$ cat src/rtl/m_dmem_arbiter_pkg.sv
// Shared definitions for the data-memory arbiter: FSM state encoding,
// byte-enable width, statistics counter width and port-index sizing.
package m_dmem_arbiter_pkg;

  typedef enum logic [1:0] {
    ST_IDLE  = 2'd0,
    ST_ISSUE = 2'd1,
    ST_HOLD  = 2'd2
  } arb_state_e;

  // Byte enables per requester / memory port (one per byte of a 32-bit word)
  localparam int BE_W = 4;

  // Width of each statistics counter
  localparam int STAT_W = 32;

  // Bits needed to hold a port index; a single port still needs one bit
  function automatic int idx_width(input int n);
    return (n > 1) ? $clog2(n) : 1;
  endfunction

endpackage

$ cat src/rtl/m_dmem_arbiter_picker.sv
// m_rr_picker: combinational round-robin picker. The pending vector is
// rotated so that port rr_ptr sits at bit 0, the lowest set bit wins, and
// the one-hot result is rotated back to real port numbering.
module m_rr_picker
  import m_dmem_arbiter_pkg::*;
#(
  parameter int N_REQ = 2,
  parameter int IDX_W = idx_width(N_REQ)
) (
  input  logic [N_REQ-1:0] i_pending,
  input  logic [IDX_W-1:0] i_rr_ptr,
  output logic [N_REQ-1:0] o_grant,
  output logic [IDX_W-1:0] o_grant_idx,
  output logic             o_any
);

  logic [N_REQ-1:0] rotated;
  logic [N_REQ-1:0] first_hot;
  logic             taken;

  // Rotate, pick the lowest set bit, rotate the winner back to its port
  always_comb begin
    rotated     = '0;
    first_hot   = '0;
    taken       = 1'b0;
    o_grant     = '0;
    o_grant_idx = '0;
    o_any       = |i_pending;

    for (int i = 0; i < N_REQ; i++) begin
      for (int j = 0; j < N_REQ; j++) begin
        if (j == ((i + int'(i_rr_ptr)) % N_REQ)) begin
          rotated[i] = i_pending[j];
        end
      end
    end

    for (int i = 0; i < N_REQ; i++) begin
      if (rotated[i] && !taken) begin
        first_hot[i] = 1'b1;
        taken        = 1'b1;
      end
    end

    for (int i = 0; i < N_REQ; i++) begin
      for (int j = 0; j < N_REQ; j++) begin
        if (first_hot[i] && (j == ((i + int'(i_rr_ptr)) % N_REQ))) begin
          o_grant[j]  = 1'b1;
          o_grant_idx = IDX_W'(j);
        end
      end
    end
  end

endmodule

$ cat src/rtl/m_dmem_arbiter.sv
// m_dmem_arbiter: round-robin arbiter sharing one cached-memory data port
// between N_REQ requesters. A winner is acked in ST_IDLE, its request is
// latched and driven in ST_ISSUE (held across stalls), and reads wait in
// ST_HOLD for the cache before returning data with a one-cycle rvalid.
// Optional build macro ARB_STATS_EN adds per-port grant counters and a
// memory stall-cycle counter; without it the stat ports are tied to zero.
module m_dmem_arbiter
  import m_dmem_arbiter_pkg::*;
#(
  parameter int N_REQ  = 2,
  parameter int ADDR_W = 32,
  parameter int DATA_W = 32
) (
  input  logic                     i_clk,
  input  logic                     rst,
  input  logic [N_REQ-1:0]         i_req_ren,
  input  logic [N_REQ*BE_W-1:0]    i_req_wen,
  input  logic [N_REQ*ADDR_W-1:0]  i_req_addr,
  input  logic [N_REQ*DATA_W-1:0]  i_req_data,
  output logic [N_REQ-1:0]         o_req_ack,
  output logic [N_REQ-1:0]         o_rvalid,
  output logic [DATA_W-1:0]        o_rdata,
  output logic                     o_mem_ren,
  output logic [BE_W-1:0]          o_mem_wen,
  output logic [ADDR_W-1:0]        o_mem_addr,
  output logic [DATA_W-1:0]        o_mem_data,
  input  logic [DATA_W-1:0]        i_mem_data,
  input  logic                     i_mem_stall,
  output logic [N_REQ*STAT_W-1:0]  o_stat_grants,
  output logic [STAT_W-1:0]        o_stat_stall
);

  localparam int IDX_W = idx_width(N_REQ);

  arb_state_e        state_q, state_d;
  logic [IDX_W-1:0]  rr_ptr_q, rr_ptr_d;
  logic [IDX_W-1:0]  own_q, own_d;
  logic              ren_q, ren_d;
  logic [BE_W-1:0]   wen_q, wen_d;
  logic [ADDR_W-1:0] addr_q, addr_d;
  logic [DATA_W-1:0] data_q, data_d;
  logic [DATA_W-1:0] rdata_q, rdata_d;
  logic [N_REQ-1:0]  rvalid_q, rvalid_d;

  logic [N_REQ-1:0]  pending;
  logic [N_REQ-1:0]  grant;
  logic [IDX_W-1:0]  grant_idx;
  logic              grant_any;
  logic [IDX_W-1:0]  rr_next;
  logic              sel_ren;
  logic [BE_W-1:0]   sel_wen;
  logic [ADDR_W-1:0] sel_addr;
  logic [DATA_W-1:0] sel_data;
  logic [N_REQ-1:0]  ack_c;
  logic              mem_ren_c;
  logic [BE_W-1:0]   mem_wen_c;

  // A port wants service when it reads or has any byte enable set
  always_comb begin
    pending = '0;
    for (int k = 0; k < N_REQ; k++) begin
      pending[k] = i_req_ren[k] | (|i_req_wen[k*BE_W +: BE_W]);
    end
  end

  m_rr_picker #(
    .N_REQ (N_REQ),
    .IDX_W (IDX_W)
  ) u_picker (
    .i_pending   (pending),
    .i_rr_ptr    (rr_ptr_q),
    .o_grant     (grant),
    .o_grant_idx (grant_idx),
    .o_any       (grant_any)
  );

  // Select the winning port's request fields and the pointer after it
  always_comb begin
    sel_ren  = 1'b0;
    sel_wen  = '0;
    sel_addr = '0;
    sel_data = '0;
    for (int k = 0; k < N_REQ; k++) begin
      if (grant_idx == IDX_W'(k)) begin
        sel_ren  = i_req_ren[k];
        sel_wen  = i_req_wen[k*BE_W +: BE_W];
        sel_addr = i_req_addr[k*ADDR_W +: ADDR_W];
        sel_data = i_req_data[k*DATA_W +: DATA_W];
      end
    end
    if (grant_idx == IDX_W'(N_REQ - 1)) begin
      rr_next = '0;
    end else begin
      rr_next = grant_idx + IDX_W'(1);
    end
  end

  // Next-state and output logic of the grant / issue / hold sequence
  always_comb begin
    state_d   = state_q;
    rr_ptr_d  = rr_ptr_q;
    own_d     = own_q;
    ren_d     = ren_q;
    wen_d     = wen_q;
    addr_d    = addr_q;
    data_d    = data_q;
    rdata_d   = rdata_q;
    rvalid_d  = '0;
    ack_c     = '0;
    mem_ren_c = 1'b0;
    mem_wen_c = '0;

    case (state_q)
      ST_IDLE: begin
        if (grant_any) begin
          ack_c    = grant;
          own_d    = grant_idx;
          ren_d    = sel_ren & ~(|sel_wen);
          wen_d    = sel_wen;
          addr_d   = sel_addr;
          data_d   = sel_data;
          rr_ptr_d = rr_next;
          state_d  = ST_ISSUE;
        end
      end
      ST_ISSUE: begin
        mem_ren_c = ren_q;
        mem_wen_c = wen_q;
        if (!i_mem_stall) begin
          state_d = (|wen_q) ? ST_IDLE : ST_HOLD;
        end
      end
      ST_HOLD: begin
        if (!i_mem_stall) begin
          rdata_d = i_mem_data;
          for (int k = 0; k < N_REQ; k++) begin
            rvalid_d[k] = (own_q == IDX_W'(k));
          end
          state_d = ST_IDLE;
        end
      end
      default: begin
        state_d = ST_IDLE;
      end
    endcase
  end

  // State and latched-request registers, cleared by synchronous reset
  always_ff @(posedge i_clk) begin
    if (rst) begin
      state_q  <= ST_IDLE;
      rr_ptr_q <= '0;
      own_q    <= '0;
      ren_q    <= 1'b0;
      wen_q    <= '0;
      addr_q   <= '0;
      data_q   <= '0;
      rdata_q  <= '0;
      rvalid_q <= '0;
    end else begin
      state_q  <= state_d;
      rr_ptr_q <= rr_ptr_d;
      own_q    <= own_d;
      ren_q    <= ren_d;
      wen_q    <= wen_d;
      addr_q   <= addr_d;
      data_q   <= data_d;
      rdata_q  <= rdata_d;
      rvalid_q <= rvalid_d;
    end
  end

  // An ack during reset would be dropped, so never show one then
  assign o_req_ack  = ack_c & {N_REQ{~rst}};
  assign o_rvalid   = rvalid_q;
  assign o_rdata    = rdata_q;
  assign o_mem_ren  = mem_ren_c;
  assign o_mem_wen  = mem_wen_c;
  assign o_mem_addr = addr_q;
  assign o_mem_data = data_q;

`ifdef ARB_STATS_EN
  logic [STAT_W-1:0] grant_cnt_q [N_REQ];
  logic [STAT_W-1:0] grant_cnt_d [N_REQ];
  logic [STAT_W-1:0] stall_cnt_q, stall_cnt_d;

  // Saturating counters: grants per port and stalled memory cycles
  always_comb begin
    for (int k = 0; k < N_REQ; k++) begin
      grant_cnt_d[k] = grant_cnt_q[k];
      if (o_req_ack[k] && (grant_cnt_q[k] != '1)) begin
        grant_cnt_d[k] = grant_cnt_q[k] + STAT_W'(1);
      end
    end
    stall_cnt_d = stall_cnt_q;
    if (((state_q == ST_ISSUE) || (state_q == ST_HOLD)) && i_mem_stall &&
        (stall_cnt_q != '1)) begin
      stall_cnt_d = stall_cnt_q + STAT_W'(1);
    end
  end

  // Counter registers
  always_ff @(posedge i_clk) begin
    if (rst) begin
      for (int k = 0; k < N_REQ; k++) begin
        grant_cnt_q[k] <= '0;
      end
      stall_cnt_q <= '0;
    end else begin
      for (int k = 0; k < N_REQ; k++) begin
        grant_cnt_q[k] <= grant_cnt_d[k];
      end
      stall_cnt_q <= stall_cnt_d;
    end
  end

  // Flatten the per-port grant counters onto the output bus
  always_comb begin
    o_stat_grants = '0;
    for (int k = 0; k < N_REQ; k++) begin
      o_stat_grants[k*STAT_W +: STAT_W] = grant_cnt_q[k];
    end
  end

  assign o_stat_stall = stall_cnt_q;
`else
  assign o_stat_grants = '0;
  assign o_stat_stall  = '0;
`endif

endmodule

$ cat config.mk
export PLATFORM = ihp-sg13g2
export DESIGN_NAME = m_dmem_arbiter
export DESIGN_NICKNAME = d
export VERILOG_FILES = /design/src/rtl/m_dmem_arbiter_pkg.sv /design/src/rtl/m_dmem_arbiter_picker.sv /design/src/rtl/m_dmem_arbiter.sv
export SDC_FILE = /design/constraint.sdc
export NUM_CORES = 1
export LEC_CHECK = 0
export ABC_AREA = 0
export BUFFER_PORTS_ARGS = -buffer_cell sg13g2_buf_4
export CAP_MARGIN = 20
export CORE_MARGIN = 18
export CORE_UTILIZATION = 47
export DETAILED_ROUTE_END_ITERATION = 7
export GPL_ROUTABILITY_DRIVEN = 0
export PLACE_DENSITY = 0.81
export SLEW_MARGIN = 10
export SYNTH_ARGS = -nofsm -noshare
export SYNTH_HDL_FRONTEND = slang
export SYNTH_SLANG_ARGS = --single-unit
export TNS_END_PERCENT = 100
$ cat constraint.sdc
create_clock -name i_clk -period 2.34 [get_ports i_clk]
set_clock_uncertainty 0.05 [all_clocks]
set_input_delay 0.702 -clock i_clk [delete_from_list [all_inputs] [get_ports i_clk]]
set_output_delay 0.702 -clock i_clk [all_outputs]
set_load 0.01 [all_outputs]
== After elaboration in Yosys (flattened, before gate mapping) ==
Cells that the tools add are included.

* Equal/unequal tests: 6
* Multiplexer cells: 26
* Bitwise operators: 10
* Reductions and logical operators: 18
* Add/subtract/negate cells: 2

{| class="wikitable"
|+ Operator list
! cell !! number
|-
| $logic_not A32 Y1 || 2
|-
| $mux W32 || 2
|-
| $reduce_or A4 Y1 || 4
|-
| $mux W1 || 15
|-
| $mux W2 || 6
|-
| $mux W4 || 2
|-
| $ne A2 B2 Y1 const B || 3
|-
| $pmux W2 S3 || 1
|-
| $logic_and A1 B1 Y1 || 5
|-
| $not A1 Y1 || 5
|-
| $reduce_and A2 Y1 || 2
|-
| $reduce_and A3 Y1 || 1
|-
| $reduce_or A3 Y1 || 1
|-
| $and A2 B2 Y2 || 1
|-
| $eq A2 B1 Y1 const B || 1
|-
| $eq A2 B2 Y1 const A || 1
|-
| $eq A2 B2 Y1 const B || 1
|-
| $logic_not A2 Y1 || 1
|-
| $or A1 B1 Y1 || 2
|-
| $reduce_or A2 Y1 || 1
|-
| $add A1 B1 Y1 const A || 1
|-
| $add A1 B1 Y1 const B || 1
|-
| $and A1 B1 Y1 || 1
|-
| $and A1 B1 Y1 const A || 1
|-
| $logic_not A1 Y1 || 1
|}

* Output and inout bits: 201
* Input bits: 173
* Word-level logic and storage cells: 71
* Flip-flop bits (word level): 107

== Depth between registers and ports, before layout ==
Gate-level depths: netlist of run 1.

* Depth after elaboration: 15
* Depth in mapped cells: 9
* Gate-level depth less buffers: 5

== Cells and area by module ==
Synthesis of run 1 repeated with hierarchy kept, for this count alone.

* Cells, all modules: 670
* Area total of the unflattened synthesis: 10570.6 µm²

{| class="wikitable"
|+ By module, submodules not included
! module !! seq. area each (µm²) !! cells an instance !! area each (µm²) !! instances
|-
| m_dmem_arbiter || 5241.8 || 664 || 10521.6 || 1
|-
| m_rr_picker || 0.0 || 6 || 49.0 || 1
|}

== Worst setup path before layout of run 1 ==
No wires, ideal clock.

* Path type: input to output
* Start: in i_req_wen[1]
* End: out o_req_ack[1]
* Stages: 6
* Buffers on the path: 2
* Required time: 1588 ps
* Arrival time: 1437 ps
* Slack: 151 ps
* Cells stage by stage: or4_1 -> o21ai_1 -> buf_4 -> buf_8 -> nand2_1 -> nor3_1

* Longest elaborated chain between the ends: 13
* Elaborated cells between the ends (all ways): 18
* Classes of those cells: mux: 10; bitwise: 2; reduce/logical: 6

{| class="wikitable"
|+ RTL lines
! element !! RTL line !! RTL
|-
| from (decl) || m_dmem_arbiter.sv:17 || <nowiki>input logic [N_REQ*BE_W-1:0] i_req_wen,</nowiki>
|-
| $reduce_or A4 Y1 (*) || m_dmem_arbiter.sv:62 || <nowiki>pending[k] = i_req_ren[k] | (|i_req_wen[k*BE_W +: BE_W]);</nowiki>
|-
| $or A1 B1 Y1 (*) || m_dmem_arbiter.sv:62 ||
|-
| $mux W1 (2 in a row) || m_dmem_arbiter_picker.sv:32 || <nowiki>if (j == ((i + int'(i_rr_ptr)) % N_REQ)) begin</nowiki>
|-
| $mux W1 || m_dmem_arbiter_picker.sv:39 || <nowiki>if (rotated[i] && !taken) begin</nowiki>
|-
| $logic_not A1 Y1 || m_dmem_arbiter_picker.sv:39 ||
|-
| $logic_and A1 B1 Y1 || m_dmem_arbiter_picker.sv:39 ||
|-
| $mux W1 || m_dmem_arbiter_picker.sv:39 ||
|-
| $logic_and A1 B1 Y1 || m_dmem_arbiter_picker.sv:47 || <nowiki>if (first_hot[i] && (j == ((i + int'(i_rr_ptr)) % N_REQ))) begin</nowiki>
|-
| $mux W1 || m_dmem_arbiter_picker.sv:47 ||
|-
| $mux W2 (*) || m_dmem_arbiter.sv:115 || <nowiki>if (grant_any) begin</nowiki>
|-
| $mux W2 (*) || m_dmem_arbiter.sv:113 || <nowiki>case (state_q)</nowiki>
|-
| $and A2 B2 Y2 (*) || m_dmem_arbiter.sv:174 || <nowiki>assign o_req_ack = ack_c & {N_REQ{~rst}};</nowiki>
|-
| to (decl) || m_dmem_arbiter.sv:20 || <nowiki>output logic [N_REQ-1:0] o_req_ack,</nowiki>
|}

Every way passes the cells marked *; elsewhere a longest branch is shown, timed or not.

== Final worst setup path of run 1 ==
Ends and elaborated chain as after synthesis.

==> summary.md, run 1 <==
| Metric | Value |
|---|---|
| Status | complete, but fails checks |
| Violated checks | fanout limit |
| Synth Area per Inst | 14.76 um^2 |
| Fin nets | 1355 |
| Top delay family on crit path | simple AND/OR/NAND/NOR gates |
| IO Count | 374 |
| Commonest non-fill, non-tap cell in the layout | buf_4 |
| Largest net degree at the start of global routing | 17 |
| Power per Cell Area | 311.7 nW/um^2 |
| Routed WL per cell | 25.56 um |
| CTS Buf Count | 17 |
| Worst-Margin Slew | 0.2532 ns |
| Root buf cell | buf_8 |
| Tcrit/Tclk final | 96.82% |
| Port buffer count | 277 |
| Inserted Diodes | 0 |
| Sum Neg Setup Slack | 0 ns |
| Critical Path RT | 1.59 ns |
| Max_cap viols | 0 |
| Postcts setup bufs | 0 |
| Routed Antenna Nets | 0 |
| Simple-gate area share of the yosys netlist | 8.167% |
| Setup violators final | 0 |
| Fin. Hold Viols | 0 |
| CP startpoint | i_req_wen[1] |
| CTS tree | built |
| Worst min path class | flip-flop to flip-flop |
| Share of cells above drive strength 1 | 29.96% |
| Slew Limit Headroom | 89.90% |
| Core Region | 23220 um^2 |
| Worst setup path end | o_req_ack[1] |
| Post-synthesis sequential area ratio | 46.91% |
| Commonest cells after routing, fill and taps aside | buf_4 (278), a21oi_1 (186), dfrbpq_1 (107), tiehi (107), tielo (96) |
| Unique masters post-synth | 28 |
| Register Area | 5242 um^2 |
| Fillers | 1109 |
| Fmax | 441.4 MHz |
| Slowest cell on crit path | or4_1 |
| Post-Route WL | 30290 um |
| Worst r2r dst | o_mem_addr[5] |
| Area of the multi-input gates | 4026 um^2 |
| Layout area overhead | 48.30% |
| # DRC | 0 |
| Fin Hold WS | 0.2359 ns |
| DRT Pass-1 Iters | 4 |
| Initial antenna violation count | 0 |
| Sink Count | 107 |
| Vias in the first global route | 6258 |
| Buffers and inverters on the worst path | 2 |
| Placement Rows | 40 |
| Post-CTS sizing | 0 |
| Hold buffers post-CTS | 0 |
| CP dominant cell by count | buf_4 |
| Tot GR Track Use | 10.99% |
| Via Count | 5777 |
| Maximum fanout along the worst path | 3 |
| CTS clk-pin slew, worst paths | 0.03 ns |
| Critical path arrival | 1.51 ns |
| Pins over their fanout limit | 1 |
| Die height | 190.2 um |
| Initial core utilization | 48.12% |
| CP Launch Type | primary input |
| Worst-Skew Late Latency | 0.29 ns |
| Clk buf depth | 2 |
| Compound-Gate Fraction of Synth Area | 27.86% |
| First DRT Iteration DRCs | 252 |
| Post-synthesis xor/xnor area fraction | 0% |
| R2R depth | 10 |
| Placed instance area | 15800 um^2 |
| Critical path class | primary input to primary output |
| Main combinational cell family by area after synthesis | compound AO/OA/AOI/OAI gates |
| Flop2flop setup slack | 0.72 ns |
| GRT overflow | 0 |
| Die W | 190.2 um |
| Die ar. | 36170 um^2 |
| Crit Reg-Reg Startpoint | rr_ptr_q |
| Tmin final | 2.266 ns |
| CP cell instances | buf_4 -> or4_1 -> o21ai_1 -> nand2_1 -> nor3_1 -> buf_4 |
| Crit. End Element | primary output |
| CP max stage delay | 0.22 ns |
| Dpl hpwl | 26040 um |
| Worst vdd ir | 3692 uV |
| Synth Warn # | 1 |
| Max-slew violation count | 0 |
| Detailed-route vias per instance | 4.875 |
| First-pass GRT wire length | 44790 um |
| Mapped Area | 11170 um^2 |
| Stages on worst setup path | 6 |
| LEAKAGE | 0.5454 uW |
| Unrepaired setup endpoints after global routing | no |
| Synthesized flop and latch total | 107 |
| Cell area after layout | 16570 um^2 |
| Num tapcells | 0 |
| Syn Inst Count | 757 |
| H-Tree Depth | 4 |
| Mux contribution to synthesized area | 0% |
cells in the mapped netlist:
cell type | instances | area (um^2)
a21oi_1 | 186 | 1687
buf_1 | 125 | 907.2
dfrbpq_1 | 107 | 5242
nand2_1 | 71 | 515.3
o21ai_1 | 69 | 626.0
inv_1 | 67 | 364.7
a21oi_2 | 50 | 725.8
buf_4 | 18 | 261.3
and2_1 | 9 | 81.65
nor2_1 | 8 | 58.06
buf_2 | 7 | 63.50
nor3_1 | 7 | 63.50
buf_16 | 6 | 272.2
or2_1 | 4 | 36.29
a21o_1 | 3 | 38.10
and3_1 | 3 | 38.10
nor2b_1 | 3 | 27.22
a22oi_1 | 2 | 21.70
nand3_1 | 2 | 18.14
nor4_1 | 2 | 21.77
a221oi_1 | 1 | 14.52
buf_8 | 1 | 23.59
nand2b_1 | 1 | 9.072
nor3_2 | 1 | 16.33
or3_1 | 1 | 12.70
or4_1 | 1 | 14.52
tiehi | 1 | 7.258
tielo | 1 | 7.258
state kept, by name, indices dropped and copies added, names as in the netlist:
name and cells:
o_mem_addr 32, state_q 2, o_rdata 32, ren_q 1
o_mem_data 32, o_rvalid 2, own_q 1, rr_ptr_q 1
wen_q 4
kinds of logic after synthesis:
| logic type | Yosys count |
|---|---|
| AOI/OAI and AO/OA | 311 |
| buffers and inverters | 224 |
| other | 2 |
| DFF | 107 |
| and+or+nand+nor | 113 |
area by class of cell:
type	instances	area share, %
multi-input combinational	424	24.29
clock inverter	5	0.1642
clock buffer	17	4.522
timing repair buffer	362	28.30
inverter	67	2.201
sequential	107	31.63
tie	203	8.890
report_power, final:
| part | internal, uW | switching, uW |
|---|---|---|
| registers | 2670 | 62.9 |
| clock network | 1030 | 522 |
| logic | 423 | 456 |
| total | 4120 | 1040 |
metal layers:
metal | vias up | wire length [um] | GRT usage, %
Metal1 | 3147 | - | -
Metal2 | 2549 | 16220 | 27.24
Metal3 | 81 | 13700 | 17.74
Metal4 | 0 | 365 | 0
Metal5 | - | 0 | 0
worst reg2reg max path: stages (launching register included):
cell and delay [ns]:
dfrbpq_1 0.23, inv_1 0.09, o21ai_1 0.07, buf_1 0.16, buf_2 0.15, buf_1 0.15
buf_1 0.14, buf_1 0.20, a21oi_1 0.12, a21oi_2 0.07, a21oi_1 0.06
how the worst min path moves through the flow:
stage	endpoint	cells after the start	slack (ns)	from
floorplan	o_rvalid[0]	1	0.20	own_q
global placement	o_rvalid[0]	1	0.22	own_q
detailed placement	o_rvalid[0]	1	0.22	own_q
CTS	o_rvalid[0]	1	0.24	own_q
global route	o_rvalid[0]	1	0.25	own_q
finish	o_rvalid[0]	1	0.24	own_q
stage by stage:
| stage | power, uW | util [%] | setup slack [ns] | cells |
|---|---|---|---|---|
| after global placement | 3607 | 68.02 | 0.07800 | 1163 |
| final | 5165 | 71.36 | 0.07440 | 1185 |
| after floorplan | 3246 | - | 0.1509 | 958 |
| after detailed placement | 3621 | 68.02 | 0.02018 | 1163 |
| after CTS | 5192 | 71.36 | 0.08156 | 1185 |
| after global routing | 5358 | 71.36 | 0.008108 | 1185 |
(Power assumes the default switching activity.)
==> run 2, diff against run 1 <==
Settings changed: CORE_UTILIZATION 47 to 46, SYNTH_HIERARCHICAL set to 1.
==> run 2 against run 1 <==
Net effect: the flow still finishes with violations (fanout limit); core utilization rose by 0.92 points; largest cell class unchanged; flip-flop and latch count did not move; global-route usage fell by 0.47 points; critical path type unchanged; critical endpoint unchanged; final area fell by 2.8%.
==> summary.md, run 2 <==
| Metric | Value |
|---|---|
| Crit. End Element | primary output (unchanged) |
| Synth top area share | 49.59% (was 46.91%) |
| Status | complete, but fails checks (unchanged) |
| Synthesized flop and latch total | 107 (unchanged) |
| Maximum fanout along the worst path | 3 (unchanged) |
| Violated checks | fanout limit (unchanged) |
| First-pass GRT wire length | 41710 um (was 44790 um) |
| Leading area contributor after synthesis | dfrbpq_1 (unchanged) |
| Die ar. | 35190 um^2 (was 36170 um^2) |
| Worst-Skew Late Latency | 0.29 ns (about the same) |
| Commonest non-fill, non-tap cell in the layout | buf_4 (unchanged) |
| Placed instance area | 15330 um^2 (was 15800 um^2) |
| Worst vdd ir | 5996 uV (was 3692 uV) |
| Unique masters post-synth | 23 (was 28) |
| Fin. Hold Viols | 0 (unchanged) |
| Fin nets | 1262 (was 1355) |
| Core Region | 22290 um^2 (was 23220 um^2) |
| Worst-Margin Slew | 0.3630 ns (was 0.2532 ns) |
| Sink Count | 107 (unchanged) |
| Slew Limit Headroom | 85.52% (was 89.90%) |
| Syn Inst Count | 670 (was 757) |
| GRT overflow | 0 (unchanged) |
| Tot GR Track Use | 10.51% (was 10.99%) |
| Mapped Area | 10570 um^2 (was 11170 um^2) |
| Routed Antenna Nets | 0 (unchanged) |
| Cell area after layout | 16110 um^2 (was 16570 um^2) |
| Routed WL per cell | 25.35 um (was 25.56 um) |
| Post-Route WL | 27680 um (was 30290 um) |
| Power per Cell Area | 318.8 nW/um^2 (was 311.7 nW/um^2) |
| Hold buffers post-CTS | 0 (unchanged) |
| Synth Flop Type | dfrbpq_1 (unchanged) |
| Detailed-route vias per instance | 4.620 (was 4.875) |
| # DRC | 0 (unchanged) |
| CTS tree | built (unchanged) |
| Top-count cell post-synth | nor2_1 (was a21oi_1) |
| Die W | 187.6 um (was 190.2 um) |
| Layout area overhead | 52.40% (was 48.30%) |
| Dpl cells | 1070 (was 1163) |
| Placement Rows | 39 (was 40) |
| Max-slew violation count | 0 (unchanged) |
| Top delay family on crit path | simple AND/OR/NAND/NOR gates (unchanged) |
| Via Count | 5045 (was 5777) |
| Critical path class | primary input to primary output (unchanged) |
| Share of cells above drive strength 1 | 27.93% (was 29.96%) |
| CP max stage delay | 0.18 ns (was 0.22 ns) |
| Post-synthesis sequential area ratio | 49.59% (was 46.91%) |
| H-Tree Depth | 4 (unchanged) |
| Synth cell count leaders | nor2_1 (142), buf_1 (107), dfrbpq_1 (107), nor3_1 (73), nand2_1 (69) (was a21oi_1 (186), buf_1 (125), dfrbpq_1 (107), nand2_1 (71), o21ai_1 (69)) |
| Critical Path RT | 1.59 ns (about the same) |
| Initial core utilization | 47.42% (was 48.12%) |
| Root buf cell | buf_8 (unchanged) |
| CP Launch Type | primary input (unchanged) |
| Setup violators final | 0 (unchanged) |
| Synth Warn # | 4 (was 1) |
| Buffers and inverters on the worst path | 2 (unchanged) |
| DRT Pass-1 Iters | 4 (unchanged) |
| Largest cells by area after synthesis | dfrbpq_1 (50%), mux2_1 (12%), nor2_1 (9.7%) (was dfrbpq_1 (47%), a21oi_1 (15%), buf_1 (8.1%)) |
| Tmin final | 2.259 ns (was 2.266 ns) |
| Synth Area per Inst | 15.78 um^2 (was 14.76 um^2) |
| Fillers | 1045 (was 1109) |
| LEAKAGE | 0.5159 uW (was 0.5454 uW) |
| First DRT Iteration DRCs | 195 (was 252) |
| Max_cap viols | 0 (unchanged) |
| Fmax | 442.7 MHz (was 441.4 MHz) |
| Slowest cell on crit path | nor4_1 (was or4_1) |
| Fin cells | 1092 (was 1185) |
| Tcrit/Tclk final | 96.52% (was 96.82%) |
| Largest net degree at the start of global routing | 17 (unchanged) |
| IO Count | 374 (unchanged) |
| Num tapcells | 0 (unchanged) |
| Port buffer count | 277 (unchanged) |
| Critical path arrival | 1.51 ns (about the same) |
| Commonest cells after routing, fill and taps aside | buf_4 (277), nor2_1 (142), dfrbpq_1 (107), tiehi (107), tielo (96) (was buf_4 (278), a21oi_1 (186), dfrbpq_1 (107), tiehi (107), tielo (96)) |
| Dpl hpwl | 24030 um (was 26040 um) |
| CTS clk-pin slew, worst paths | 0.03 ns (about the same) |
| CTS Buf Count | 17 (unchanged) |
| Pins over their fanout limit | 1 (unchanged) |
| Die height | 187.6 um (was 190.2 um) |
| Inserted Diodes | 0 (unchanged) |
| Unrepaired setup endpoints after global routing | no (unchanged) |
| Initial antenna violation count | 0 (unchanged) |
| Post-CTS sizing | 0 (unchanged) |
| Worst min path class | flip-flop to flip-flop (unchanged) |
| Postcts setup bufs | 0 (unchanged) |
| Clk buf depth | 2 (unchanged) |
| Vias in the first global route | 5619 (was 6258) |
| CP cell instances | buf_4 -> nor4_1 -> nand2b_1 -> or2_1 -> nand2b_2 -> or2_1 -> nor2_1 -> and2_1 -> buf_4 (was buf_4 -> or4_1 -> o21ai_1 -> nand2_1 -> nor3_1 -> buf_4) |
run 2: cell count changes in the layout (fill, tap and decap cells not counted), sizes merged, moves of 21 or more:
cell   change
a21oi    -198
nor2     +134
mux2      +68
o21ai     -68
nor3      +65
inv       -63
buf       -21
run 2: worst register-to-register path, stage by stage (launching register included):
cell      delay, ns
dfrbpq_1       0.22
nand2b_2       0.11
or2_1          0.07
buf_1          0.14
buf_1          0.16
buf_1          0.19
buf_1          0.19
nor2_1         0.08
nor3_1         0.10
run 2: cell families after synthesis:
| logic type | share of synthesized area (%) |
|---|---|
| AO/OA/AOI/OAI | 3.604 |
| flip-flops | 49.59 |
| other | 0.1373 |
| buffers and inverters | 12.22 |
| AND/OR/NAND/NOR | 22.78 |
| multiplexers | 11.67 |
run 2: path summary, 6_finish.rpt:
check | start | to | slack, ns | cells after the start
min reg2reg | own_q | o_rvalid[0] | 0.24 | 1
min | own_q | o_rvalid[0] | 0.24 | 1
max | i_req_wen[3] | o_req_ack[1] | 0.08 | 9
max reg2reg | state_q[0] | o_mem_data[9] | 0.91 | 8
run 2: final cells by class:
| type | instances | area (um^2) | share of cell area, % |
|---|---|---|---|
| clock buffers | 17 | 749.3 | 4.651 |
| clock inverters | 5 | 27.22 | 0.1689 |
| inverters | 4 | 21.77 | 0.1351 |
| multi-input cells | 415 | 4023 | 24.97 |
| flip-flops and latches | 107 | 5242 | 32.54 |
| tie cells | 203 | 1473 | 9.145 |
| repair buffers | 341 | 4574 | 28.39 |
run 2: metrics by stage:
stage,util [%],hold WS (ns),setup slack (ns),power [uW],TNS (ns)
floorplan,-,0.1991,0.1351,3205,0
global placement,68.79,0.2197,0.06062,3596,0
detailed placement,68.79,0.2270,-0.005415,3606,-0.005415
CTS,72.28,0.2354,0.07131,5166,0
global route,72.28,0.2539,0.01635,5330,0
finish,72.28,0.2360,0.08137,5135,0
run 2: layer usage:
metal / vias to the layer above / routed length (um) / GRT usage (%)
Metal1: 2818 / - / -
Metal2: 2192 / 15100 / 26.21
Metal3: 35 / 12170 / 16.56
Metal4: 0 / 408 / 0.4523
Metal5: - / 0 / 0
run 2: where the power goes:
group	internal (uW)	switching [uW]
combinational	486	391
clock	1030	514
sequential	2660	55.3
==> run 3, diff against run 2 <==
Settings changed: CORE_UTILIZATION 46 to 47, CTS_BUF_LIST set to sg13g2_buf_8, PLACE_DENSITY 0.81 to 0.83, REMOVE_ABC_BUFFERS set to 1.
==> run 3 against run 2 <==
Net effect: the run still ends with fanout limit unresolved; maximum frequency increased by 1.3%; register-to-register slack better by 0.05 ns; worst hold slack better by 0.0053 ns; sequential power about the same; non-clock buffer count increased by 3; combinational power rose by 1%; core utilization decreased by 0.37 points; critical path type unchanged.
==> summary.md, run 3 (synthesis results as in run 2) <==
| Metric | Value |
|---|---|
| Sink Count | 107 (unchanged) |
| First DRT Iteration DRCs | 201 (was 195) |
| Max_cap viols | 0 (unchanged) |
| Share of cells above drive strength 1 | 28.58% (was 27.93%) |
| LEAKAGE | 0.5050 uW (was 0.5159 uW) |
| Via Count | 5059 (was 5045) |
| Slowest cell on crit path | nor4_2 (was nor4_1) |
| Routed WL per cell | 25.56 um (was 25.35 um) |
| Port buffer count | 277 (unchanged) |
| DRT Pass-1 Iters | 4 (unchanged) |
| Status | complete, but fails checks (unchanged) |
| Initial antenna violation count | 0 (unchanged) |
| Layout area overhead | 49.69% (was 52.40%) |
| Die W | 186.0 um (was 187.6 um) |
| # DRC | 0 (unchanged) |
| Stages on worst setup path | 9 (unchanged) |
| Buffers and inverters on the worst path | 2 (unchanged) |
| Worst vdd ir | 10710 uV (was 5996 uV) |
| IO Count | 374 (unchanged) |
| Tot GR Track Use | 10.63% (was 10.51%) |
| Dpl cells | 1073 (was 1070) |
| R2R depth | 10 (was 8) |
| Top delay family on crit path | simple AND/OR/NAND/NOR gates (unchanged) |
| Worst setup path end | o_req_ack[1] (unchanged) |
| Worst-Margin Slew | 0.4343 ns (was 0.3630 ns) |
| Num tapcells | 0 (unchanged) |
| Power per Cell Area | 289.0 nW/um^2 (was 318.8 nW/um^2) |
| Root buf cell | buf_8 (unchanged) |
| Fin. Hold Viols | 0 (unchanged) |
| Critical Path RT | 1.59 ns (about the same) |
| Violated checks | fanout limit (unchanged) |
| Sum Neg Setup Slack | 0 ns (unchanged) |
| Post-Route WL | 27990 um (was 27680 um) |
| Tmin final | 2.230 ns (was 2.259 ns) |
| Worst min path class | flip-flop to flip-flop (unchanged) |
| Placement Rows | 39 (unchanged) |
| Fmax | 448.4 MHz (was 442.7 MHz) |
| Postcts setup bufs | 0 (unchanged) |
| Post-CTS sizing | 0 (unchanged) |
| Largest net degree at the start of global routing | 17 (unchanged) |
| Crit. End Element | primary output (unchanged) |
| CP startpoint | i_req_wen[3] (unchanged) |
| Die height | 186.0 um (was 187.6 um) |
| GRT overflow | 0 (unchanged) |
| Pins over their fanout limit | 1 (unchanged) |
| Commonest non-fill, non-tap cell in the layout | buf_4 (unchanged) |
| Dpl hpwl | 24500 um (was 24030 um) |
| CP max stage delay | 0.13 ns (was 0.18 ns) |
| Fin cells | 1095 (was 1092) |
| Worst r2r dst | ren_q (was o_mem_data[9]) |
| Commonest cells after routing, fill and taps aside | buf_4 (280), nor2_1 (142), dfrbpq_1 (107), tiehi (107), tielo (96) (was buf_4 (277), nor2_1 (142), dfrbpq_1 (107), tiehi (107), tielo (96)) |
| Tcrit/Tclk final | 95.30% (was 96.52%) |
| Initial core utilization | 48.03% (was 47.42%) |
| Hold buffers post-CTS | 0 (unchanged) |
| Die ar. | 34580 um^2 (was 35190 um^2) |
| CP Launch Type | primary input (unchanged) |
| Flop2flop setup slack | 0.96 ns (was 0.91 ns) |
| Maximum fanout along the worst path | 3 (unchanged) |
| Core Region | 22010 um^2 (was 22290 um^2) |
| Power Total | 4573 uW (was 5135 uW) |
| Vias in the first global route | 5598 (was 5619) |
| Inserted Diodes | 0 (unchanged) |
| CTS tree | built (unchanged) |
| Crit Reg-Reg Startpoint | rr_ptr_q (was state_q[0]) |
| First-pass GRT wire length | 41310 um (was 41710 um) |
| Fin nets | 1265 (was 1262) |
| CP cell instances | buf_4 -> nor4_2 -> nand2b_1 -> or2_1 -> nand2b_2 -> or2_1 -> nor2_1 -> and2_1 -> buf_4 (was buf_4 -> nor4_1 -> nand2b_1 -> or2_1 -> nand2b_2 -> or2_1 -> nor2_1 -> and2_1 -> buf_4) |
| CTS clk-pin slew, worst paths | 0.03 ns (about the same) |
| H-Tree Depth | 4 (unchanged) |
| Critical path class | primary input to primary output (unchanged) |
| Worst-Skew Late Latency | 0.23 ns (was 0.29 ns) |
| Setup violators final | 0 (unchanged) |
| CTS Buf Count | 17 (unchanged) |
| Critical path arrival | 1.48 ns (was 1.51 ns) |
| Routed Antenna Nets | 0 (unchanged) |
| Detailed-route vias per instance | 4.620 (about the same) |
| Slew Limit Headroom | 82.68% (was 85.52%) |
| Max-slew violation count | 0 (unchanged) |
| Unrepaired setup endpoints after global routing | no (unchanged) |
| Clk buf depth | 2 (unchanged) |
-- run 3: cell types whose count changed in the layout (fill, tap and decap cells not counted), sizes merged --
cell / delta
buf: +3
-- run 3: metrics by stage --
stage / hold slack, ns / utilization, % / worst slack [ns] / area, um^2
2_1_floorplan: 0.1970 / - / -0.7821 / 10760
3_3_place_gp: 0.2063 / 69.91 / 0.06360 / 15380
3_5_place_dp: 0.2345 / 69.91 / 0.06533 / 15380
4_1_cts: 0.2437 / 71.85 / 0.06245 / 15810
5_1_grt: 0.2679 / 71.90 / 0.02621 / 15820
6_report: 0.2414 / 71.90 / 0.1099 / 15820
-- run 3: cell type report --
type / count / area, um^2
fillers: 1053 / 6183
flip-flops and latches: 107 / 5242
repair buffers: 344 / 4625
multi-input cells: 415 / 4033
tie cells: 203 / 1473
clock buffers: 17 / 401.0
clock inverters: 5 / 27.22
inverters: 4 / 21.77
-- run 3: routing by layer --
layer   GRT usage (%)  wire length [um]
Metal2          25.85             14870
Metal3          17.54             12740
Metal4              0               379
Metal5              0                 0
-- run 3: report_power, final --
| group | total, uW | switching [uW] | internal, uW |
|---|---|---|---|
| Combinational | 888 | 394 | 493 |
| Sequential | 2710 | 55.2 | 2660 |
| Clock | 973 | 437 | 536 |
| Total | 4570 | 886 | 3690 |
-- run 3: worst min path at each step --
stage / start / end / slack [ns] / cells after the start
final: own_q / o_rvalid[0] / 0.24 / 1
after global routing: o_rdata[7] / o_rdata[7] / 0.27 / 2
after CTS: own_q / o_rvalid[0] / 0.24 / 1
after detailed placement: own_q / o_rvalid[0] / 0.23 / 1
after global placement: own_q / o_rvalid[0] / 0.21 / 1
after floorplan: own_q / o_rvalid[0] / 0.20 / 1
